### config.mk
export PLATFORM = ihp-sg13g2
export DESIGN_NAME = alu_result_stage
export DESIGN_NICKNAME = d
export VERILOG_FILES = /design/src/rtl/alu_result_stage.sv
export SDC_FILE = /design/constraint.sdc
export NUM_CORES = 1
export LEC_CHECK = 0
export ABC_AREA = 1
export BUFFER_PORTS_ARGS = -buffer_cell sg13g2_buf_2
export CORE_MARGIN = 30
export CORE_UTILIZATION = 30
export CTS_BUF_LIST = sg13g2_buf_4
export CTS_CLUSTER_SIZE = 8
export DETAILED_ROUTE_END_ITERATION = 6
export PLACE_DENSITY = 0.63
export SLEW_MARGIN = 10
export SYNTH_ARGS = -nofsm -noshare
export SYNTH_HDL_FRONTEND = slang
export SYNTH_SLANG_ARGS = --single-unit
### constraint.sdc
create_clock -name clk -period 0.8 [get_ports clk]
set_input_delay 0.16 -clock clk [delete_from_list [all_inputs] [get_ports clk]]
set_output_delay 0.16 -clock clk [all_outputs]
set_load 0.1 [all_outputs]
### src/rtl/alu_result_stage.sv
`default_nettype none
`timescale 1ns/1ps
// ============================================================================
//  Module   : alu_result_stage
//  Purpose  : Writeback-side stage behind the 16-bit ALU. Captures each ALU
//             result into a 2-entry elastic buffer and hands it to the
//             register-file write port over valid/ready. Also owns the
//             architectural flags: carry (fed back to ALU c_in) and,
//             optionally, zero and negative.
//  Options  : `define ALU_ZN_FLAGS_EN to build the zero_flag / neg_flag
//             ports and registers. Without it only carry_flag is kept.
//  Ports    : clk, rst_n          - clock, async active-low reset
//             in_valid/in_ready   - ALU result handshake
//             in_data, in_c       - ALU result and carry-out
//             in_carry_we         - result updates the carry flag
//             in_rd, in_wen       - destination register / write enable
//             out_valid/out_ready - register-file write handshake
//             out_data, out_rd,
//             out_wen             - head entry of the buffer
//             flags_clr           - synchronous clear of all flags
//             zero_flag, neg_flag - (ALU_ZN_FLAGS_EN only)
//             carry_flag          - to ALU c_in
//  Revision : 1.0 - initial release
// ============================================================================
module alu_result_stage #(
    parameter int DATA_W = 16,
    parameter int RD_W   = 4
) (
    input  logic              clk,
    input  logic              rst_n,
    input  logic              in_valid,
    output logic              in_ready,
    input  logic [DATA_W-1:0] in_data,
    input  logic              in_c,
    input  logic              in_carry_we,
    input  logic [RD_W-1:0]   in_rd,
    input  logic              in_wen,
    output logic              out_valid,
    input  logic              out_ready,
    output logic [DATA_W-1:0] out_data,
    output logic [RD_W-1:0]   out_rd,
    output logic              out_wen,
    input  logic              flags_clr,
`ifdef ALU_ZN_FLAGS_EN
    output logic              zero_flag,
    output logic              neg_flag,
`endif
    output logic              carry_flag
);

    localparam logic [1:0] c_count_full = 2'd2;
    localparam logic [1:0] c_count_zero = 2'd0;

    logic [DATA_W-1:0] r_mem_data [2];
    logic [RD_W-1:0]   r_mem_rd   [2];
    logic              r_mem_wen  [2];
    logic              r_wr_ptr;
    logic              r_rd_ptr;
    logic [1:0]        r_count;
    logic              r_carry;

    logic              w_push;
    logic              w_pop;

    // Both handshake outputs come straight from the count register, so
    // in_ready never depends combinationally on out_ready.
    assign in_ready  = (r_count != c_count_full);
    assign out_valid = (r_count != c_count_zero);
    assign w_push    = in_valid & in_ready;
    assign w_pop     = out_valid & out_ready;

    assign out_data   = r_mem_data[r_rd_ptr];
    assign out_rd     = r_mem_rd[r_rd_ptr];
    assign out_wen    = r_mem_wen[r_rd_ptr];
    assign carry_flag = r_carry;

    // Storage is reset too so the head reads as all-zero out of reset.
    always_ff @(posedge clk or negedge rst_n) begin
        if (!rst_n) begin
            r_mem_data[0] <= '0;
            r_mem_data[1] <= '0;
            r_mem_rd[0]   <= '0;
            r_mem_rd[1]   <= '0;
            r_mem_wen[0]  <= 1'b0;
            r_mem_wen[1]  <= 1'b0;
            r_wr_ptr      <= 1'b0;
            r_rd_ptr      <= 1'b0;
            r_count       <= 2'd0;
        end else begin
            if (w_push) begin
                r_mem_data[r_wr_ptr] <= in_data;
                r_mem_rd[r_wr_ptr]   <= in_rd;
                r_mem_wen[r_wr_ptr]  <= in_wen;
                r_wr_ptr             <= ~r_wr_ptr;
            end
            if (w_pop) begin
                r_rd_ptr <= ~r_rd_ptr;
            end
            // A simultaneous push and pop leaves the count unchanged.
            case ({w_push, w_pop})
                2'b10:   r_count <= r_count + 2'd1;
                2'b01:   r_count <= r_count - 2'd1;
                default: r_count <= r_count;
            endcase
        end
    end

    // Clear wins over a flag update from a push in the same cycle; the
    // data entry itself is still captured by the buffer above.
    always_ff @(posedge clk or negedge rst_n) begin
        if (!rst_n) begin
            r_carry <= 1'b0;
        end else if (flags_clr) begin
            r_carry <= 1'b0;
        end else if (w_push && in_carry_we) begin
            r_carry <= in_c;
        end
    end

`ifdef ALU_ZN_FLAGS_EN
    logic r_zero;
    logic r_neg;

    assign zero_flag = r_zero;
    assign neg_flag  = r_neg;

    // Every accepted result updates Z/N, including ones with in_wen = 0.
    always_ff @(posedge clk or negedge rst_n) begin
        if (!rst_n) begin
            r_zero <= 1'b0;
            r_neg  <= 1'b0;
        end else if (flags_clr) begin
            r_zero <= 1'b0;
            r_neg  <= 1'b0;
        end else if (w_push) begin
            r_zero <= (in_data == '0);
            r_neg  <= in_data[DATA_W-1];
        end
    end
`endif

endmodule
`default_nettype wire

======== Yosys cells after proc, flatten, opt, wreduce, memory -nomap -nowiden ========
Cells that the tools add are included.
cells by class
  mux-type cells .......................... 21
  order comparisons ....................... 3
  eq/ne operators ......................... 3
  $add $sub $neg .......................... 2
  bitwise operators ....................... 6
  reductions and logical operators ........ 5
operators by type and width
  operator               number
  $mux W16               4
  $bwmux W32             1
  $demux W16 S1          1
  $mux W4                4
  $bwmux W8              1
  $mux W1                6
  $reduce_bool A2 Y1     3
  $demux W4 S1           1
  $ge A2 B2 Y1 const B   2
  $not A1 Y2             2
  $pmux W2 S2            1
  $add A2 B1 Y2 const B  1
  $and A1 B1 Y1          2
  $bwmux W2              1
  $eq A2 B1 Y1 const B   1
  $eq A2 B2 Y1 const B   1
  $logic_and A1 B1 Y1    2
  $lt A2 B1 Y1 const B   1
  $ne A2 B2 Y1 const B   1
  $not A1 Y1             2
  $sub A2 B1 Y2 const B  1
  $demux W1 S1           1
storage, ports and cells
  bits in registers ....................... 47

======== Logic depth before layout (Yosys ltp) ========
Gate-level depths: netlist of run 1.
  word-level depth ........................ 6
  depth in mapped cells ................... 7
  depth with buffers taken out ............ 5

======== Least setup slack after synthesis of run 1 ========
OpenSTA, ideal clock, no wires.
  path kind ............................... register to register
  from .................................... reg r_count[0]
  to ...................................... reg r_carry, in the netlist carry_flag
  cell stages (with the launch flop) ...... 6
  path slack .............................. -0.260 ns
  buffers on the path ..................... 0
  data required time ...................... 0.682 ns
  arrival time ............................ 0.943 ns
  library setup time ...................... 0.118 ns
  cell sequence ........................... dfrbpq_1 -> inv_2 -> nand2_1 -> nand3_1 -> nand2b_1 -> nor2b_1
between the ends
  word-level cells in the longest chain between the ends .. 4
RTL lines
  item                          RTL line  RTL
  start, declared               59        logic [1:0] r_count;
  start signal, assigned        101       2'b10: r_count <= r_count + 2'd1;
  start signal, assigned        102       2'b01: r_count <= r_count - 2'd1;
  start signal, assigned        103       default: r_count <= r_count;
  $ne A2 B2 Y1                  67        assign in_ready = (r_count != c_count_full);
  via in_ready                  32        output logic in_ready,
  $and A1 B1 Y1                 69        assign w_push = in_valid & in_ready;
  $logic_and A1 B1 Y1           115       end else if (w_push && in_carry_we) begin
  $reduce_bool A2 Y1 (no line)  n/a
  end signal, assigned          116       r_carry <= in_c;
  end, declared                 60        logic r_carry;
The timed path passes the listed nets, and every way through them passes these cells.
A chain may end at the register's enable or synchronous reset.

======== Worst setup path after layout of run 1 ========
  from .................................... reg r_rd_ptr
  to ...................................... out out_data[4]
between the ends
  word-level cells in the longest chain between the ends .. 4
RTL lines
  item                                          RTL line  RTL
  start, declared                               58        logic r_rd_ptr;
  start signal, assigned                        97        r_rd_ptr <= ~r_rd_ptr;
  $not A1 Y2 (not written as such)              72        assign out_data = r_mem_data[r_rd_ptr];
  $mux W16 (not written as such) (3 in series)  72
  end, declared                                 40        output logic [DATA_W-1:0] out_data,
No other way between the ends. The select of a mux whose other input is x is not followed.

==> PnR_summary.wiki, run 1 <==
{| class="wikitable"
! Metric !! Value
|-
| Status || complete, but fails checks
|-
| Violated checks || setup timing
|-
| DRC violations left || 0
|-
| Combined flip-flop and latch cell area || ~0.0023 sq mm
|-
| Critical-path maximum fanout || 8
|-
| Placed Instance Area || approximately 0.0056 sq mm
|-
| Number of tapcells || 0
|-
| Worst Skew || 0.00417 ns
|-
| Share of the yosys chip area belonging to registers || 0.597
|-
| Sinks on the clock net || 47
|-
| Post-synthesis to final-layout area growth || 63.7%
|-
| Number of max-fanout violations in the final report || 0
|-
| Post-Syn Area || a little under 0.004 sq mm
|-
| Slew Viols, Final || 0
|-
| CP max-delay cell || dfrbpq_1
|-
| Number of optimization iterations in the first detailed-route pass || 4
|-
| Max-slew headroom at the worst pin || 0.941
|-
| Number of cells in the finished layout apart from fillers || roughly 320
|-
| Signal arrival time at the worst endpoint || between 0.9 and 1 ns
|-
| Most used standard cells in the synthesized netlist || 48 x nand2_1, 47 x dfrbpq_1, 43 x o21ai_1
|-
| Number of instances in the synthesized netlist || 210
|-
| Horizontal die dimension || 173 microns
|-
| Number of levels the H-tree was split into || 3
|-
| Multi-input combinational cell area || ~0.0013 sq mm
|-
| Drt total wl || ~8600 microns
|-
| Critical Setup Path Class || flop to output port
|-
| Minimum setup slack in the final design || -0.283 ns
|-
| Number of antenna cells inserted || 0
|-
| Proportion of layout cells with a drive suffix above 1 || 0.433
|-
| Number of placed I/O pins || 52
|-
| Number of buffers on the longest clock path || 2
|-
| Largest net degree at the start of global routing || 9
|-
| Hold Worst Slack || between 0.09 and 0.1 ns
|-
| Highest Clock Rate || 923 MHz
|-
| Family of cells with the greatest summed delay on the critical path || buffers and inverters
|-
| Initial Util || 0.312
|-
| Endpoints failing setup || 65
|-
| Final worst path period share || 1.35
|-
| Setup repair after global routing missed its margin || true
|-
| Global-route wire length before repair || between 10000 and 15000 microns
|-
| Depth of the worst hold-timing path || 4
|-
| Die height || 173 microns
|-
| Mean routed wirelength per cell || about 27 microns
|-
| Number of port buffers || 51
|-
| Die Area || approximately 0.030 sq mm
|-
| Number of placement rows || 29
|-
| Ratio of routed vias to standard cells || 5.37
|-
| Core ar. || around 0.012 sq mm
|-
| Total count of hold-check failures in the final report || 0
|-
| Layout Utilization || 0.511
|-
| Number of cells after detailed placement || 285
|-
| Vias in the first global route || roughly 1800
|-
| Clock transition at the registers of the reported paths || ~0.050 ns
|-
| Buffer type at the clock tree root || buf_4
|-
| Pwr per Cell Area || ~2500 mW/mm^2
|-
| HPWL after detailed placement || approximately 6400 microns
|-
| Cell types with the largest area share after synthesis || dfrbpq_1 60%, o21ai_1 10%, mux2_1 9.9%
|-
| Min-Delay Path Class || input pin to flop
|-
| Top cell by count, worst path || buf_16
|-
| Endpoint type of the worst setup path || output port
|-
| Most frequently used flop master after synthesis || dfrbpq_1
|-
| Clock tree from TritonCTS || built
|-
| # hold bufs at CTS || 0
|-
| Number of inserted filler cells in the final layout || 665
|-
| Yosys reg bits || 47
|-
| Buffering stage count on the worst path with inverters included || 3
|-
| Cts bufs inserted || 9
|-
| Most frequent cell after synthesis || nand2_1
|-
| Antenna violations before repair || 0
|-
| Max_cap viols || 0
|-
| Warnings, synthesis || 1
|-
| Global-route congestion overflow total || 0
|-
| Post-synthesis cell type with the largest combined area || dfrbpq_1
|-
| Data required time at the worst endpoint || around 0.64 ns
|-
| Power after layout || between 15 and 20 mW
|-
| Maximum vdd ir drop || approximately 23000 uV
|-
| Post-route minimum period || around 1.1 ns
|-
| Residual antenna-violating net count after detailed routing || 0
|-
| Actual transition at the worst max-transition pin || about 0.15 ns
|-
| Crit-path max cell delay || approximately 0.20 ns
|-
| Routed Metal3 length || between 3000 and 4000 microns
|-
| Worst path depth || 4
|-
| Launching element type of the critical path || flop
|-
| Unique masters post-synth || 18
|-
| Synthesized net count || around 240
|-
| Routed length on Metal4 || between 30 and 40 microns
|-
| Nets || around 340
|-
| CP Cell Sequence || buf_8, buf_16, mux2_2, buf_16
|-
| Violation count after the first detailed-routing iteration || 89
|-
| Share of the synthesized area in the top cell type || 0.597
|-
| Leakage power figure || 453 nW
|-
| Clock insertion delay at the later pin of the skew report || approximately 0.24 ns
|-
| Final weighted congestion in routability-driven placement || between 0.5 and 0.6
|-
| Post-synthesis area per instance || approximately 18 sq um
|-
| DRT Metal2 WL || between 4000 and 5000 microns
|-
| Via count || 1712
|-
| Design area || about 0.0063 sq mm
|-
| Global-route usage over all layers || 0.0382
|-
| Path depth of the worst reg2reg path || 8
|}
==> area by class of cell <==
type,count,share of cell area
timing repair buffer,104,0.369
sequential,47,0.365
multi-input combinational,125,0.214
inverter,27,0.0253
clock buffer,9,0.0207
clock inverter,7,0.00603
==> path summary, 6_finish.rpt <==
kind / startpoint / to / slack [ns]
max: r_rd_ptr / out_data[4] / -0.28
min reg2reg: r_mem_data[5] / r_mem_data[5] / 0.29
max reg2reg: r_count[0] / r_mem_data[15] / -0.19
min: flags_clr / carry_flag / 0.1
min in group asynchronous: rst_n / r_mem_data[21] / 0.19
max in group asynchronous: rst_n / r_mem_data[16] / 0.42
==> worst register-to-register path: stages (launching register included) <==
cell and delay, ns:
dfrbpq_2 0.20, inv_4 0.04, buf_8 0.07, a21oi_2 0.09, buf_1 0.10, nand2_2 0.08, buf_8 0.11, buf_8 0.08
o21ai_1 0.10
==> layer usage <==
layer	up-vias	GRT usage	part of all wire
Metal5	-	0	0
Metal4	0	0	0.0044
Metal3	2	0.0593	0.43
Metal2	781	0.0979	0.57
Metal1	929	-	-
==> state kept, by name, summed over array words and instances (netlist names) <==
register / cells
r_count: 2
r_rd_ptr: 1
r_mem_data: 32
carry_flag: 1
r_mem_rd: 8
r_wr_ptr: 1
r_mem_wen: 2
==> cell usage in the layout (no fill, tap or decap), types with 2 or more instances in the layout <==
cell and n:
dfrbpq_1 45, o21ai_1 43, nand2_1 37, buf_2 32
inv_1 31, buf_16 29, buf_8 24, mux2_2 21
buf_1 16, nand2_2 12, buf_4 12, inv_4 2
xnor2_1 2, nand3_1 2, dfrbpq_2 2
==> cell families (layout without fill, tap and decap cells) <==
group,count (synthesis),in the layout,share of synthesized area
simple gates,56,56,0.110
flops,47,47,0.597
compound gates,45,45,0.107
buf+inv,38,147,0.0762
mux,21,21,0.0988
xor+xnor,3,3,0.0113
==> what timing repair did <==
action	CTS	global route
pin swaps	1	9
resized for setup	22	29
setup buffers	14	6
setup endpoints to repair	46	68
==> report_power, final <==
group          switching (mW)  internal (mW)  total [mW]
Sequential              0.382           4.69        5.07
Clock                   0.561          0.441        1.00
Combinational            4.57           5.11        9.68
==> metrics by stage <==
step / TNS, ns / setup slack [ns]
final: -11.01 / -0.283
after global routing: -14.97 / -0.340
after CTS: -12.04 / -0.310
after detailed placement: -1.74 / -0.0720
after global placement: -1.29 / -0.0519
after floorplan: -0.517 / -0.0263
No activity file was read; power rests on OpenSTA's default activity.
==> inputs of run 2 (changes only) <==
--- a/config.mk
+++ b/config.mk
@@ -5,7 +5,6 @@
 export SDC_FILE = /design/constraint.sdc
 export NUM_CORES = 1
 export LEC_CHECK = 0
-export ABC_AREA = 1
 export BUFFER_PORTS_ARGS = -buffer_cell sg13g2_buf_2
 export CORE_MARGIN = 30
 export CORE_UTILIZATION = 30
==> PnR_summary.wiki, run 2 <==
{| class="wikitable"
! Metric !! Value
|-
| Status || complete, but fails checks
|-
| Violated checks || setup timing
|-
| Initial Util || 0.311 (-0.000730)
|-
| Post-Syn Area || 0.00383 sq mm (-0.66%)
|-
| DRC violations left || 0 (unchanged)
|-
| Complex-gate fraction of the synthesized area || 0.0189 (-0.0883)
|-
| Signal arrival time at the worst endpoint || 0.91 ns (about the same)
|-
| Critical-path maximum fanout || 5 (-3)
|-
| Antenna violations before repair || 0 (unchanged)
|-
| Most frequent cell after synthesis || mux2_1
|-
| Worst Skew || 0.00443 ns (+0.000253 ns)
|-
| Cell types with the largest area share after synthesis || dfrbpq_1 60%, mux2_1 29%, buf_16 2.4%
|-
| Number of cells in the finished layout apart from fillers || 240 (-25%)
|-
| Via count || 1353 (-21%)
|-
| Number of max-fanout violations in the final report || 0 (unchanged)
|-
| Combined flip-flop and latch cell area || 0.00231 sq mm (unchanged)
|-
| Highest Clock Rate || 936 MHz (+1.4%)
|-
| Xor/xnor cell area share of the yosys netlist || 0.00758 (-0.00371)
|-
| Number of placement rows || 29 (unchanged)
|-
| Multi-input combinational cell area || 0.00141 sq mm (+4.4%)
|-
| Buffer type at the clock tree root || buf_4
|-
| Min-Delay Path Class || input pin to flop
|-
| Number of cells after detailed placement || 214 (-25%)
|-
| Multiplexer share of the synthesized area || 0.299 (+0.200)
|-
| Unique masters post-synth || 21 (+3)
|-
| Largest net degree at the start of global routing || 9 (unchanged)
|-
| Launching element type of the critical path || flop
|-
| Mean routed wirelength per cell || 32.1 microns (+19%)
|-
| Setup repair after global routing missed its margin || true
|-
| Share of the synthesized area in the top cell type || 0.601 (+0.00396)
|-
| Endpoints failing setup || 65 (unchanged)
|-
| Post-synthesis cell type with the largest combined area || dfrbpq_1
|-
| Number of tapcells || 0 (unchanged)
|-
| Total count of hold-check failures in the final report || 0 (unchanged)
|-
| Post-Place Setup Slack || -0.168 ns (-0.0963 ns)
|-
| Horizontal die dimension || 173 microns (-0.22%)
|-
| Warnings, synthesis || 1 (unchanged)
|-
| Ratio of routed vias to standard cells || 5.64 (+5.0%)
|-
| Most frequent standard cell in the layout excluding fill and tap cells || dfrbpq_1
|-
| Share of the yosys chip area belonging to registers || 0.601 (+0.00396)
|-
| Nets || 264 (-23%)
|-
| Number of antenna cells inserted || 0 (unchanged)
|-
| Drt total wl || 7710 microns (-10%)
|-
| Number of inserted filler cells in the final layout || 686 (+3.2%)
|-
| Violation count after the first detailed-routing iteration || 36 (-60%)
|-
| Vias in the first global route || 1544 (-16%)
|-
| Most used standard cells in the synthesized netlist || 62 x mux2_1, 47 x dfrbpq_1, 4 x a21oi_1, 4 x o21ai_1, 3 x nand2_1
|-
| Core ar. || 0.0123 sq mm (-0.43%)
|-
| Clock tree from TritonCTS || built
|-
| Post-synthesis area per instance || 27.2 sq um (+48%)
|-
| Die Area || 0.0299 sq mm (-0.43%)
|-
| Final worst path period share || 1.34 (-0.0184)
|-
| Number of instances in the synthesized netlist || 141 (-33%)
|-
| Global-route usage over all layers || 0.0348 (-0.00347)
|-
| Most frequently used flop master after synthesis || dfrbpq_1
|-
| Post-synthesis to final-layout area growth || 52.1%
|-
| Residual antenna-violating net count after detailed routing || 0 (unchanged)
|-
| Yosys reg bits || 47 (unchanged)
|-
| Number of optimization iterations in the first detailed-route pass || 4 (unchanged)
|-
| Critical Setup Path Class || flop to output port
|-
| Synthesized net count || 169 (-29%)
|-
| Number of placed I/O pins || 52 (unchanged)
|-
| Number of levels the H-tree was split into || 3 (unchanged)
|-
| Global-route congestion overflow total || 0 (unchanged)
|-
| Clock transition at the registers of the reported paths || 0.05 ns (about the same)
|-
| Clock insertion delay at the later pin of the skew report || 0.23 ns (about the same)
|-
| Max_cap viols || 0 (unchanged)
|-
| Post-route minimum period || 1.07 ns (-0.0148 ns)
|-
| Post-synthesis simple-gate area fraction || 0.0312 (-0.0783)
|-
| Number of buffers on the longest clock path || 2 (unchanged)
|-
| Cts bufs inserted || 9 (unchanged)
|-
| Register ranked first by flip-flop count || r_mem_data
|-
| Minimum setup slack in the final design || -0.268 ns (+0.0148 ns)
|-
| HPWL after detailed placement || 6000 microns (-6.5%)
|-
| Endpoint type of the worst setup path || output port
|-
| Proportion of layout cells with a drive suffix above 1 || 0.475 (+0.0424)
|-
| Global-route wire length before repair || 11300 microns (-11%)
|-
| Number of port buffers || 51 (unchanged)
|-
| Leading registers by flop count || r_mem_data (32), r_mem_rd (8)
|-
| Slew Viols, Final || 0 (unchanged)
|-
| Final weighted congestion in routability-driven placement || 0.528 (+2.6%)
|-
| Sinks on the clock net || 47 (unchanged)
|-
| Max-slew headroom at the worst pin || 0.950 (+0.00954)
|-
| Actual transition at the worst max-transition pin || 0.125 ns (-0.0239 ns)
|-
| Largest family of logic cells by synthesized area || multiplexers
|-
| Flip-flop count of the largest register after layout || 32 (unchanged)
|-
| Die height || 173 microns (-0.22%)
|-
| Data required time at the worst endpoint || 0.64 ns (about the same)
|-
| # hold bufs at CTS || 0 (unchanged)
|-
| Commonest cells after routing, fill and taps aside || 45 x dfrbpq_1, 41 x mux2_1, 34 x buf_2
|}
-- run 2: cell count changes in the layout (fill, tap and decap cells not counted), sizes merged, moves of 2 or more --
cell and change:
nand2 -46, mux2 +42, o21ai -39, inv -26, buf -13, a21oi +2
and2 +2, nand2b -2, nand3 -2
-- run 2: critical path, cell delays in order (launching register included) --
cell and delay (ns):
dfrbpq_2 0.25, buf_2 0.13, mux2_2 0.21, buf_16 0.10
-- run 2: stage by stage --
step	hold slack (ns)	setup TNS, ns	cell area [sq um]	util
after floorplan	0.213	-5.35	3930	-
after global placement	0.273	-3.61	5350	0.435
after detailed placement	0.275	-4.37	5350	0.435
after CTS	0.0237	-11.15	5720	0.464
after global routing	0.0119	-13.72	5830	0.473
final	0.0351	-10.83	5830	0.473
-- run 2: per-layer routing --
| metal | global-route usage | wire (microns) |
|---|---|---|
| Metal4 | 0 | 51 |
| Metal5 | 0 | 0 |
| Metal3 | 0.0568 | 3420 |
| Metal2 | 0.0853 | 4240 |
-- run 2: area by class of cell --
type                    count  area share
clock buffers               9      0.0224
clock inverters             6     0.00560
inverters                   2     0.00280
multi-input cells          85       0.242
flip-flops and latches     47       0.396
repair buffers             91       0.332
-- run 2: path summary, 6_finish.rpt --
kind / slack [ns] / start / depth (start not counted) / to
worst min-delay path: 0.04 / flags_clr / 2 / carry_flag
min in group asynchronous: 0.19 / rst_n / 2 / r_mem_rd[4]
max in group asynchronous: 0.41 / rst_n / 3 / r_rd_ptr
worst max register to register: -0.18 / r_count[1] / 6 / r_mem_data[19]
worst min register to register: 0.32 / r_mem_data[16] / 1 / r_mem_data[16]
worst max-delay path: -0.27 / r_rd_ptr / 3 / out_rd[0]
-- run 2: logic make-up (layout without fill, tap and decap cells) --
kind of cell,Yosys count,in the layout
mux,63,63
flops,47,47
simple gates,12,12
buf+inv,9,108
compound gates,8,8
xor+xnor,2,2
-- run 2: what timing repair did --
item	4_1_cts	5_1_grt
setup buffers	7	6
endpoints found under the setup margin	66	68
pin swaps	2	4
resized for setup	23	8
Power of run 2 is not shown: default switching activity piles up to over one toggle a cycle in this logic, so the estimate is an artifact.
==> inputs of run 3 (changes only) <==
--- a/config.mk
+++ b/config.mk
@@ -5,13 +5,17 @@
 export SDC_FILE = /design/constraint.sdc
 export NUM_CORES = 1
 export LEC_CHECK = 0
+export ABC_AREA = 1
 export BUFFER_PORTS_ARGS = -buffer_cell sg13g2_buf_2
+export CELL_PAD_IN_SITES_DETAIL_PLACEMENT = 0
+export CELL_PAD_IN_SITES_GLOBAL_PLACEMENT = 1
 export CORE_MARGIN = 30
 export CORE_UTILIZATION = 30
 export CTS_BUF_LIST = sg13g2_buf_4
 export CTS_CLUSTER_SIZE = 8
 export DETAILED_ROUTE_END_ITERATION = 6
-export PLACE_DENSITY = 0.63
+export PLACE_DENSITY = 0.73
+export RECOVER_POWER = 50
 export SLEW_MARGIN = 10
 export SYNTH_ARGS = -nofsm -noshare
 export SYNTH_HDL_FRONTEND = slang
==> PnR_summary.wiki, run 3 (synthesized netlist as in run 1, its figures left out) <==
{| class="wikitable"
! Metric !! Value
|-
| Buffer type at the clock tree root || buf_4
|-
| Vias in the first global route || 1875 (+21%)
|-
| Reg-to-reg setup timing slack || -0.09 ns (+0.09 ns)
|-
| Cts bufs inserted || 9 (unchanged)
|-
| Hold path startpoint || flags_clr
|-
| Maximum vdd ir drop || ~16000 uV
|-
| Final worst path period share || 1.33 (-0.00849)
|-
| Post-synthesis to final-layout area growth || 57.6%
|-
| Antenna violations before repair || 0 (unchanged)
|-
| Via count || 1675 (+24%)
|-
| Commonest cells after routing, fill and taps aside || 44 x dfrbpq_1, 43 x o21ai_1, 39 x nand2_1
|-
| Number of inserted filler cells in the final layout || 683 (-0.44%)
|-
| Minimum setup slack in the final design || -0.261 ns (+0.00680 ns)
|-
| Critical Setup Path Class || flop to output port
|-
| Violation count after the first detailed-routing iteration || 43 (+19%)
|-
| DRC violations left || 0 (unchanged)
|-
| Highest Clock Rate || 942 MHz (+0.64%)
|-
| Horizontal die dimension || 173 microns (+0.22%)
|-
| Initial Util || 0.312 (+0.000730)
|-
| Capturing point of the worst reg2reg path || r_mem_rd[6]
|-
| Pwr per Cell Area || 2510 mW/mm^2
|-
| Routed length on Metal4 || 23 microns (-55%)
|-
| Top layer used by detailed routing || Metal4
|-
| Number of levels the H-tree was split into || 3 (unchanged)
|-
| Endpoint type of the worst setup path || output port
|-
| Launching point of the worst reg2reg path || r_count[0]
|-
| Number of placement rows || 29 (unchanged)
|-
| CP max-delay cell || dfrbpq_2
|-
| Number of placed I/O pins || 52 (unchanged)
|-
| Global-route wire length before repair || 12600 microns (+12%)
|-
| Number of tapcells || 0 (unchanged)
|-
| Number of max-fanout violations in the final report || 0 (unchanged)
|-
| Largest net degree at the start of global routing || 9 (unchanged)
|-
| Number of cells in the finished layout apart from fillers || 315 (+31%)
|-
| Launching element type of the critical path || flop
|-
| CP Cell Sequence || buf_4, mux2_2, buf_16
|-
| Ratio of routed vias to standard cells || 5.32 (-5.7%)
|-
| Clock transition at the registers of the reported paths || 0.05 ns (about the same)
|-
| HPWL after detailed placement || 6110 microns (+1.7%)
|-
| Slew Viols, Final || 0 (unchanged)
|-
| Routed Metal3 length || 3760 microns (+10%)
|-
| Post-route minimum period || 1.06 ns (-0.00680 ns)
|-
| Violated checks || setup timing
|-
| Min-Delay Endpoint || carry_flag
|-
| Most frequent standard cell in the layout excluding fill and tap cells || dfrbpq_1
|-
| Nets || 338 (+28%)
|-
| Register ranked first by flip-flop count || r_mem_data
|-
| Residual antenna-violating net count after detailed routing || 0 (unchanged)
|-
| Mean routed wirelength per cell || 25.6 microns (-20%)
|-
| # hold bufs at CTS || 0 (unchanged)
|-
| Global-route congestion overflow total || 0 (unchanged)
|-
| Total count of hold-check failures in the final report || 0 (unchanged)
|-
| Proportion of layout cells with a drive suffix above 1 || 0.403 (-0.0718)
|-
| Core ar. || 0.0124 sq mm (+0.43%)
|-
| Depth of the worst hold-timing path || 4 (+2)
|-
| Endpoints failing setup || 61 (-6.2%)
|-
| Path depth of the worst reg2reg path || 6 (unchanged)
|-
| Max-slew headroom at the worst pin || 0.915 (-0.0351)
|-
| Total negative slack for setup checks || -5.98 ns (+4.85 ns)
|-
| Final weighted congestion in routability-driven placement || 0.506 (-4.3%)
|-
| Die height || 173 microns (+0.22%)
|-
| Worst Skew || 0.00597 ns (+0.00154 ns)
|-
| Status || complete, but fails checks
|-
| Data required time at the worst endpoint || 0.64 ns (about the same)
|-
| Drt total wl || 8070 microns (+4.7%)
|-
| Die Area || 0.0301 sq mm (+0.43%)
|-
| Critical-path maximum fanout || 5 (unchanged)
|-
| Signal arrival time at the worst endpoint || 0.90 ns (about the same)
|-
| Design area || 0.00608 sq mm (+4.3%)
|-
| Actual transition at the worst max-transition pin || 0.213 ns (+0.0879 ns)
|-
| Min-Delay Path Class || input pin to flop
|-
| Number of buffers on the longest clock path || 2 (unchanged)
|-
| Layout Utilization || 0.492 (+0.0182)
|-
| Number of optimization iterations in the first detailed-route pass || 4 (unchanged)
|-
| Sinks on the clock net || 47 (unchanged)
|-
| DRT Metal2 WL || 4290 microns (+1.2%)
|-
| Clock insertion delay at the later pin of the skew report || 0.23 ns (about the same)
|-
| Leakage power figure || roughly 460 nW
|-
| Clock tree from TritonCTS || built
|-
| Number of port buffers || 51 (unchanged)
|-
| Placed Instance Area || 0.00543 sq mm (+1.5%)
|-
| Global-route usage over all layers || 0.0375 (+0.00277)
|-
| Number of cells after detailed placement || 286 (+34%)
|-
| Crit-path max cell delay || 0.23 ns (-0.02 ns)
|-
| Leading registers by flop count || r_mem_data (32), r_mem_rd (8)
|-
| Max_cap viols || 0 (unchanged)
|-
| Power after layout || 15.3 mW
|-
| Number of antenna cells inserted || 0 (unchanged)
|-
| Setup repair after global routing missed its margin || true
|-
| Flip-flop count of the largest register after layout || 32 (unchanged)
|}
run 3: cell types whose count changed in the layout (fill, tap and decap cells not counted), moves of 5 or more:
cell and change:
buf_1 +5, inv_1 +24, mux2_1 -41, nand2_1 +37, nand2_2 +9, o21ai_1 +39
run 3: routing by layer:
layer / track usage / vias up
Metal1: - / 920
Metal3: 0.0634 / 10
Metal5: 0 / -
Metal4: 0 / 0
Metal2: 0.0895 / 745
run 3: layout make-up:
| cell class | instances | area [sq um] | share of cell area |
|---|---|---|---|
| clock inverters | 7 | 38.1 | 0.00627 |
| repair buffers | 100 | 2110 | 0.347 |
| clock buffers | 9 | 131 | 0.0215 |
| flip-flops and latches | 47 | 2310 | 0.380 |
| multi-input cells | 125 | 1340 | 0.220 |
| inverters | 27 | 160 | 0.0263 |
run 3: worst max-delay path: cells and delay by family (launching register included):
family   cells  cell delay, ns
mux          1            0.20
flops        1            0.23
buf+inv      2            0.23
run 3: report_power, final:
group,switching [mW],internal (mW)
Sequential,0.395,4.69
Clock,0.547,0.441
Combinational,4.43,4.75
Total,5.37,9.89
run 3: repair_timing:
| item | in CTS | in global routing |
|---|---|---|
| gates cloned | 0 | 0 |
| gates resized for setup | 43 | 14 |
| setup buffers | 13 | 7 |
| endpoints found under the setup margin | 63 | 70 |
| pin swaps | 5 | 9 |
run 3: worst max-delay path by stage:
stage / from / endpoint / depth (start not counted)
after floorplan: r_rd_ptr / out_data[10] / 2
after global placement: in_valid / r_mem_data[28] / 7
after detailed placement: in_valid / r_mem_rd[0] / 6
after CTS: r_rd_ptr / out_data[7] / 3
after global routing: r_rd_ptr / out_data[3] / 3
final: r_rd_ptr / out_data[7] / 3
run 3: stage by stage:
stage | setup slack (ns) | hold slack (ns)
after detailed placement | -0.0967 | 0.279
after floorplan | -0.0263 | 0.257
final | -0.261 | 0.103
after CTS | -0.278 | 0.0884
after global routing | -0.326 | 0.0940
after global placement | -0.0636 | 0.276
